--- src/rtl/scp_core_if.sv ---
// Bus between the single-cycle core and its instruction/data memories.
// The core is the master: it drives PC and the data-memory request, the memories answer combinationally.
interface scp_core_if;
   logic [31:0] PC;
   logic [31:0] Instr;
   logic        MemWrite;
   logic [31:0] ALUResult;
   logic [31:0] WriteData;
   logic [31:0] ReadData;

   modport master (
      output PC,
      output MemWrite,
      output ALUResult,
      output WriteData,
      input  Instr,
      input  ReadData
   );

   modport slave (
      input  PC,
      input  MemWrite,
      input  ALUResult,
      input  WriteData,
      output Instr,
      output ReadData
   );
endinterface

--- src/rtl/scp_core.sv ---
// Single-cycle RV32I-subset core: lw, sw, R-type add/sub/and/or/slt, addi/andi/ori/slti, beq, jal.
// Every instruction is decoded, executed and retired in the cycle it is presented on Instr.
module scp_core (
   input  logic       clk,
   input  logic       reset,
   scp_core_if.master bus
);

   typedef enum logic [6:0] {
      OP_LW  = 7'b0000011,
      OP_SW  = 7'b0100011,
      OP_R   = 7'b0110011,
      OP_I   = 7'b0010011,
      OP_BEQ = 7'b1100011,
      OP_JAL = 7'b1101111
   } opcode_t;

   typedef enum logic [2:0] {
      ALU_ADD,
      ALU_SUB,
      ALU_AND,
      ALU_OR,
      ALU_SLT,
      ALU_ZERO
   } alu_op_t;

   logic [31:0] pc;
   logic [31:0] regs [32];

   logic [6:0]  opcode;
   logic [2:0]  funct3;
   logic [4:0]  rs1;
   logic [4:0]  rs2;
   logic [4:0]  rd;
   logic        is_lw, is_sw, is_r, is_i, is_beq, is_jal;
   logic [31:0] imm_i, imm_s, imm_b, imm_j;
   logic [31:0] rs1_val, rs2_val;
   logic [31:0] src_b;
   alu_op_t     alu_op;
   logic [31:0] alu_result;
   logic        reg_write;
   logic [31:0] result;
   logic [31:0] pc_plus4;
   logic [31:0] next_pc;

   assign opcode = bus.Instr[6:0];
   assign funct3 = bus.Instr[14:12];
   assign rs1    = bus.Instr[19:15];
   assign rs2    = bus.Instr[24:20];
   assign rd     = bus.Instr[11:7];

   assign is_lw  = (opcode == OP_LW);
   assign is_sw  = (opcode == OP_SW);
   assign is_r   = (opcode == OP_R);
   assign is_i   = (opcode == OP_I);
   assign is_beq = (opcode == OP_BEQ);
   assign is_jal = (opcode == OP_JAL);

   assign imm_i = {{20{bus.Instr[31]}}, bus.Instr[31:20]};
   assign imm_s = {{20{bus.Instr[31]}}, bus.Instr[31:25], bus.Instr[11:7]};
   assign imm_b = {{20{bus.Instr[31]}}, bus.Instr[7], bus.Instr[30:25], bus.Instr[11:8], 1'b0};
   assign imm_j = {{12{bus.Instr[31]}}, bus.Instr[19:12], bus.Instr[20], bus.Instr[30:21], 1'b0};

   // x0 is forced to zero on read so it never depends on the array contents
   assign rs1_val = (rs1 == 5'd0) ? 32'd0 : regs[rs1];
   assign rs2_val = (rs2 == 5'd0) ? 32'd0 : regs[rs2];

   always_comb begin
      src_b = imm_i;
      if (is_r || is_beq) begin
         src_b = rs2_val;
      end else if (is_sw) begin
         src_b = imm_s;
      end else if (is_jal) begin
         src_b = imm_j;
      end
   end

   // Only R-type honours Instr[30] as sub; addi with a negative immediate must still add
   always_comb begin
      alu_op = ALU_ADD;
      if (is_beq) begin
         alu_op = ALU_SUB;
      end else if (is_r || is_i) begin
         case (funct3)
            3'b000:  alu_op = (is_r && bus.Instr[30]) ? ALU_SUB : ALU_ADD;
            3'b010:  alu_op = ALU_SLT;
            3'b110:  alu_op = ALU_OR;
            3'b111:  alu_op = ALU_AND;
            default: alu_op = ALU_ZERO;
         endcase
      end
   end

   always_comb begin
      alu_result = 32'd0;
      case (alu_op)
         ALU_ADD:  alu_result = rs1_val + src_b;
         ALU_SUB:  alu_result = rs1_val - src_b;
         ALU_AND:  alu_result = rs1_val & src_b;
         ALU_OR:   alu_result = rs1_val | src_b;
         ALU_SLT:  alu_result = {31'd0, ($signed(rs1_val) < $signed(src_b))};
         default:  alu_result = 32'd0;
      endcase
   end

   assign pc_plus4  = pc + 32'd4;
   assign reg_write = !reset && (is_r || is_i || is_lw || is_jal);

   always_comb begin
      result = alu_result;
      if (is_lw) begin
         result = bus.ReadData;
      end else if (is_jal) begin
         result = pc_plus4;
      end
   end

   always_comb begin
      next_pc = pc_plus4;
      if (is_jal) begin
         next_pc = pc + imm_j;
      end else if (is_beq && (alu_result == 32'd0)) begin
         next_pc = pc + imm_b;
      end
   end

   always_ff @(posedge clk) begin
      if (reset) begin
         pc <= 32'd0;
         for (int i = 0; i < 32; i++) begin
            regs[i] <= 32'd0;
         end
      end else begin
         pc <= next_pc;
         if (reg_write && (rd != 5'd0)) begin
            regs[rd] <= result;
         end
      end
   end

   assign bus.PC        = pc;
   assign bus.MemWrite  = is_sw && !reset;
   assign bus.ALUResult = alu_result;
   assign bus.WriteData = rs2_val;

endmodule

--- src/flat_wrapper.sv ---
// flat-port wrapper written by rule: the top's interface ports become plain ports
module scp_core_flat 
  (clk, reset, bus_PC, bus_MemWrite, bus_ALUResult, bus_WriteData, bus_Instr, bus_ReadData);
  scp_core_if bus_i ();
  input  logic clk;
  input  logic reset;
  output wire logic [$bits(bus_i.PC)-1:0] bus_PC;
  output wire logic [$bits(bus_i.MemWrite)-1:0] bus_MemWrite;
  output wire logic [$bits(bus_i.ALUResult)-1:0] bus_ALUResult;
  output wire logic [$bits(bus_i.WriteData)-1:0] bus_WriteData;
  input wire logic [$bits(bus_i.Instr)-1:0] bus_Instr;
  input wire logic [$bits(bus_i.ReadData)-1:0] bus_ReadData;
  assign bus_PC = bus_i.PC;
  assign bus_MemWrite = bus_i.MemWrite;
  assign bus_ALUResult = bus_i.ALUResult;
  assign bus_WriteData = bus_i.WriteData;
  assign bus_i.Instr = bus_Instr;
  assign bus_i.ReadData = bus_ReadData;
  scp_core u_core (.clk(clk), .reset(reset), .bus(bus_i));
endmodule
--- config.mk ---
export PLATFORM = asap7
export DESIGN_NAME = scp_core_flat
export DESIGN_NICKNAME = d
export VERILOG_FILES = /design/src/rtl/scp_core_if.sv /design/src/rtl/scp_core.sv /design/src/flat_wrapper.sv
export SDC_FILE = /design/constraint.sdc
export NUM_CORES = 2
export LEC_CHECK = 0
export BUFFER_PORTS_ARGS = -buffer_cell BUFx4_ASAP7_75t_R
export CAP_MARGIN = 20
export CORE_ASPECT_RATIO = 1.75
export CORE_MARGIN = 1.5
export CORE_UTILIZATION = 65
export CORNER = BC
export CTS_CLUSTER_DIAMETER = 8
export DETAILED_ROUTE_END_ITERATION = 10
export PLACE_DENSITY = 0.84
export SLEW_MARGIN = 10
export SYNTH_ARGS = -nofsm -noshare
export SYNTH_HDL_FRONTEND = slang
export SYNTH_SLANG_ARGS = --single-unit
export TNS_END_PERCENT = 20
--- constraint.sdc ---
# times in ps, capacitances in fF
create_clock -name clk -period 1560 [get_ports clk]
set_input_delay 312 -clock clk [delete_from_list [all_inputs] [get_ports clk]]
set_output_delay 312 -clock clk [all_outputs]
set_load 1 [all_outputs]
* After elaboration in Yosys (flattened, before gate mapping)
Memories as Yosys holds them, arrays and structs flattened.
Index checks and enable logic that the tools add are counted.
W data, S select, Z words.
** Operators by class
- Add/subtract/negate cells :: 5
- Order comparisons :: 1
- Equality and inequality tests :: 13
- Multiplexer cells :: 22
- Bitwise gates (word level) :: 2
- Reduce and logical (&&, ||, !) cells :: 17
** Operator list (number)
- $mux W32 :: 8
- $pmux W32 S5 :: 1
- $add A32 B32 Y32 :: 3
- $mux W20 :: 2
- $add A32 B3 Y32 const B :: 1
- $and A32 B32 Y32 :: 1
- $logic_not A32 Y1 :: 1
- $lt A32 B32 Y1 :: 1
- $or A32 B32 Y32 :: 1
- $reduce_or A32 Y1 :: 1
- $sub A32 B32 Y32 :: 1
- $eq A7 B6 Y1 const B :: 2
- $eq A7 B7 Y1 const B :: 2
- $pmux W3 S4 :: 1
- $logic_not A5 Y1 :: 2
- $eq A3 B2 Y1 const B :: 3
- $eq A3 B3 Y1 const B :: 3
- $eq A7 B2 Y1 const B :: 1
- $eq A7 B5 Y1 const B :: 1
- $mux W1 :: 7
- $logic_not A3 Y1 :: 2
- $mux W3 :: 2
- $logic_and A1 B1 Y1 :: 5
- $mux W5 :: 1
- other kinds (4) :: 7
** Word-level totals
- Register bits :: 32
- RAM bits :: 1024
- Input port bits :: 66
- Output and inout port bits :: 97
- Word-level logic and storage cells :: 62
- Memories :: 1
** Memories
- u_core.regs :: depth 32, width 32, rd ports 2, clocked after Yosys merged registers in 0, write ports 32, line scp_core.sv:28 : logic [31:0] regs [32];

* Longest topological paths before layout
- Depth after elaboration :: 12
- Mapped depth :: 31
- Gate-level depth less buffers :: 23

* Worst setup path after synthesis
OpenSTA, ideal clock, no wires.
- Path kind :: in2out
- Start point :: input bus_Instr[21]
- End point :: output bus_ALUResult[31]
- Arrival time :: 722.7 ps
- Data required time :: 1248.0 ps
- Setup slack :: 525.3 ps
- Stages :: 20
- Path buffers :: 7
- Cells stage by stage :: BUFx6f BUFx12f BUFx6f BUFx3 BUFx2 BUFx2 BUFx2 NAND2x1 OA211x2 OA21x2 OR4x1 AO31x2 OR2x2 AND2x2 INVx1 AND3x1 AOI221x1 OA211x2 AO21x1 OR2x2
** On the way
- Word-level cells in the longest chain between the ends :: 5
- Elaborated cells on any way between the ends :: 11
- Those cells by class :: add/sub (2); mux (5); bitwise (2); reduce/logical (1); memory (1)
** RTL lines
- start, declared :: line flat_wrapper.sv:11 : input wire logic [$bits(bus_i.Instr)-1:0] bus_Instr;
- $mem_v2 Z32 W32 (tied with other cells)
- $mux W32 or $mux W20 (tied branches) :: line scp_core.sv:66, scp_core.sv:72
- $mux W32 * :: line scp_core.sv:70 : if (is_r || is_beq) begin
- $sub A32 B32 Y32 (tied with other cells) :: line scp_core.sv:99 : ALU_SUB: alu_result = rs1_val - src_b;
- $pmux W32 S5 * :: line scp_core.sv:97 : case (alu_op)
- end, declared :: line flat_wrapper.sv:9 : output wire logic [$bits(bus_i.ALUResult)-1:0] bus_ALUResult;
Every way passes the cells marked *; elsewhere a longest branch is shown, timed or not.

* Final worst setup path
- Start point :: input bus_Instr[21]
- End point :: output bus_ALUResult[28]
Same word-level chain as after synthesis.

==> impl_summary.txt <==
----------------------------------------------------
[Layout]
  Area overhead of the layout relative to synthesis ... 0.03665%
  Post-layout instance area ... 1075 um^2
  Final instance count without filler cells ... 9550
  Share of cells above drive strength 1 ... 0.2861
  Final core occ ... 0.6547
  Final nets ... 9088
  Filler cells ... 8544
  Antenna cells ... 0

[Power and ir drop]
  Comb pwr share ... 0.261
  Net Sw Frac ... 0.3107
  Total Power Consumption ... 2.527 mW
  VDD IR max ... 1.941 mV
  Ratio of total power to cell area ... 2349 nW/um^2
  Static power due to leakage ... 770.6 nW
  Part of the total power dissipated in sequential elements ... 0.392
  Clock network power share ... 0.347
  Total internal power ... 1.741 mW
  Switching component of the power ... 0.7851 mW

[Logic synthesis]
  Mean post-synth cell area ... 0.1115 um^2
  Ys async rst share ... 0
  Post-Syn Instances ... 9639
  #FFs+latches synth ... 1023
  Synth Flop Type ... DFFHQNx1_ASAP7_75t_R
  Area of the mapped netlist ... 1075 um^2
  Synth area leader ... DFFHQNx1_ASAP7_75t_R
  Portion of synthesized cell area occupied by the leading cell type ... 0.2775
  Synth warn ... 1
  Most numerous cell types in the synthesized netlist ... INVx1_ASAP7_75t_R, AO21x1_ASAP7_75t_R, DFFHQNx1_ASAP7_75t_R
  Area contributors post-synth ... DFFHQNx1_ASAP7_75t_R, AO21x1_ASAP7_75t_R, OA211x2_ASAP7_75t_R, OR3x1_ASAP7_75t_R, NAND2x1_ASAP7_75t_R
  Net count after synthesis ... 9711
  Number of distinct standard cells referenced by the synthesized netlist ... 48
  Seq/Total Area, Yosys ... 0.2775
  Most instantiated library cell after synthesis ... INVx1_ASAP7_75t_R

[Worst setup path]
  Critical Path RT ... 1248 ps
  Critical Path Source Type ... primary input
  Data arrival time of the worst path ... 1022 ps
  Critical Setup Path Class ... primary input to output pin
  Origin of the worst setup path ... bus_Instr[21]
  Worst-path fanout max ... 134
  Endpoint type of the worst setup path ... output pin
  Critical R2R Launch ... u_core.regs[31][1]

[CTS]
  Number of buffers added for setup after CTS ... 0
  Clk slew on worst S/H paths ... 18 ps
  Clock network latency to the later pin of the worst-skew pair ... 82 ps
  Number of clock buffers inserted by TritonCTS ... 49
  Maximum level of the CTS H-tree ... 2
  Root Buffer Master ... BUFx16f_ASAP7_75t_R
  CTS tree ... done
  Clk sinks ... 1023
  CTS Hold Buffers Added ... 0
  Quantity of gates resized following cts ... 0
  Number of buffers on the longest clock path ... 3

[Timing]
  Finish-stage setup viols ... 0
  Final period util ... 0.8553
  Transition time at the pin with the least slew margin ... 521.4 ps
  Final setup TNS ... 0 ps
  Headroom to the max-slew limit ... -0.6294
  Tightest hold margin ... 43.26 ps
  Setup repair after global routing missed its margin ... false
  Setup clock skew after layout ... 13.46 ps
  Count of endpoints failing hold in the final timing report ... 0
  Final slew viol count ... 157
  Achievable clock frequency ... 0.7495 GHz
  Clock period minus worst slack ... 1334 ps
  Worst Slack Setup Final ... 225.7 ps

[Placed design]
  Placed cell count ... 9456
  Worst setup slack after placement ... 358.7 ps
  Final Wtd Congestion ... 0.6994
  Detailed-placement wirelength estimate ... 22200 um
  Post-Place Cell Area ... 1045 um^2
  Number of I/O port buffers ... 161

[Global route]
  Overflow after GRT ... 0
  M3 demand-to-capacity share in global routing ... 0.4363
  Number of global-route vias before repair ... 79.12k
  Most used routing layer ... M3
  Global Route M4 Usage ... 0.05878
  Global-route track usage on M2 ... 0.3821
  Wire length of the first global-routing pass ... 48350 um
  Overall track demand over capacity in global routing ... 0.2058
  Largest net degree at the start of global routing ... 141

[Routing]
  Total DRC errors in the routed layout ... 0
  Violation count after the first detailed-routing iteration ... 2895
  Number of antenna-violating nets in the routed design ... 0
  Total iterations of the first detailed-routing run ... 7
  Detailed-route via count ... 90.59k
  Total Routed Length ... 34700 um
  Final routed wire length divided by cell count ... 3.633 um
  Vias per cell ... 9.486

[Die]
  Standard-cell row count ... 198
  Initial standard-cell utilization of the core ... 0.6545
  Overall die height ... 56.80 um
  Io pins ... 163
  Core area ... 1643 um^2
  Horiz. Die Dim ... 33.74 um
  Die Area ... 1917 um^2

[Job]
  Number of max-cap violations ... 0

[Hold path]
  Hold Crit Class ... flop to flop
  Origin of the worst min-delay path ... u_core.regs[20][4]

[Run status]
  Outcome ... finished with violations
  Failing checks ... max-slew violations

----------------------------------------------------
final cells by class:
type / instances / area, um^2 / area share
Clock inverter: 14 / 3.091 / 0.002874
Tie cell: 1 / 0.04374 / 0.00004067
Multi-Input combinational cell: 6337 / 646.9 / 0.6015
Clock buffer: 75 / 25.54 / 0.02375
Timing Repair Buffer: 268 / 28.46 / 0.02646
Sequential cell: 1023 / 298.3 / 0.2774
Inverter: 1336 / 58.61 / 0.05450
Tap cell: 496 / 14.46 / 0.01345
layout by cell type (no fill, tap or decap), types with 30 or more instances in the layout:
cell type	netlist	layout
AOI21x1_ASAP7_75t_R	66	66
INVx1_ASAP7_75t_R	1334	1329
NOR2x1_ASAP7_75t_R	170	168
MAJx2_ASAP7_75t_R	89	89
OAI21x1_ASAP7_75t_R	292	292
DFFHQNx1_ASAP7_75t_R	1023	1023
AOI211x1_ASAP7_75t_R	46	46
OA211x2_ASAP7_75t_R	762	762
AO31x2_ASAP7_75t_R	30	30
OA21x2_ASAP7_75t_R	647	647
OR3x1_ASAP7_75t_R	881	880
NAND2x1_ASAP7_75t_R	863	860
OR4x1_ASAP7_75t_R	66	66
AND2x2_ASAP7_75t_R	299	299
AO32x1_ASAP7_75t_R	39	39
AND3x1_ASAP7_75t_R	178	169
BUFx4_ASAP7_75t_R	0	158
OR2x2_ASAP7_75t_R	151	151
BUFx3_ASAP7_75t_R	61	80
AO221x1_ASAP7_75t_R	137	137
XNOR2x2_ASAP7_75t_R	121	121
AO21x1_ASAP7_75t_R	1238	1238
BUFx24_ASAP7_75t_R	0	46
registers in the layout (all words and copies together), names as in the netlist:
register       cells
u_core.bus.PC     31
u_core.regs      992
cell families after synthesis:
kind of cell             synth area share
AO/OA/AOI/OAI                      0.3421
AND/OR/NAND/NOR                    0.2258
buffers and inverters              0.1214
flip-flops                         0.2775
XOR/XNOR                          0.02120
adder cells (fa/ha/maj)           0.01200
other                          0.00004069
worst max-delay path: stages:
cell	delay, ps
BUFx12_ASAP7_75t_R	19
BUFx16f_ASAP7_75t_R	31
BUFx6f_ASAP7_75t_R	65
OA211x2_ASAP7_75t_R	67
OA21x2_ASAP7_75t_R	19
OR4x1_ASAP7_75t_R	30
AO31x2_ASAP7_75t_R	26
XNOR2x2_ASAP7_75t_R	36
NOR2x1_ASAP7_75t_R	25
AND5x1_ASAP7_75t_R	32
AO32x1_ASAP7_75t_R	23
OA31x2_ASAP7_75t_R	27
OA21x2_ASAP7_75t_R	17
OA33x2_ASAP7_75t_R	18
AND3x1_ASAP7_75t_R	25
INVx1_ASAP7_75t_R	8
BUFx4_ASAP7_75t_R	19
final timing paths:
check	endpoint	slack, ps	depth (start not counted)
min	u_core.regs[20][4]	43	2
max reg2reg	u_core.bus.PC[27]	837	21
max	bus_ALUResult[28]	226	17
min reg2reg	u_core.regs[20][4]	43	2
layer usage:
layer	part of all wire	wire (um)
M2	0.24	8224
M6	0.0036	124
M4	0.17	5943
M7	0.0044	151
M3	0.49	16940
M5	0.095	3309
power groups by stage:
stage                     logic [mW]  registers, mW  clock network (mW)
after floorplan                0.539           1.03                   0
after global placement         0.627           1.03                   0
after detailed placement       0.632           1.03                   0
after CTS                      0.633          0.992               0.868
after global routing           0.662          0.989               0.893
final                          0.659          0.990               0.877
Power figures use the tool's default switching activity.
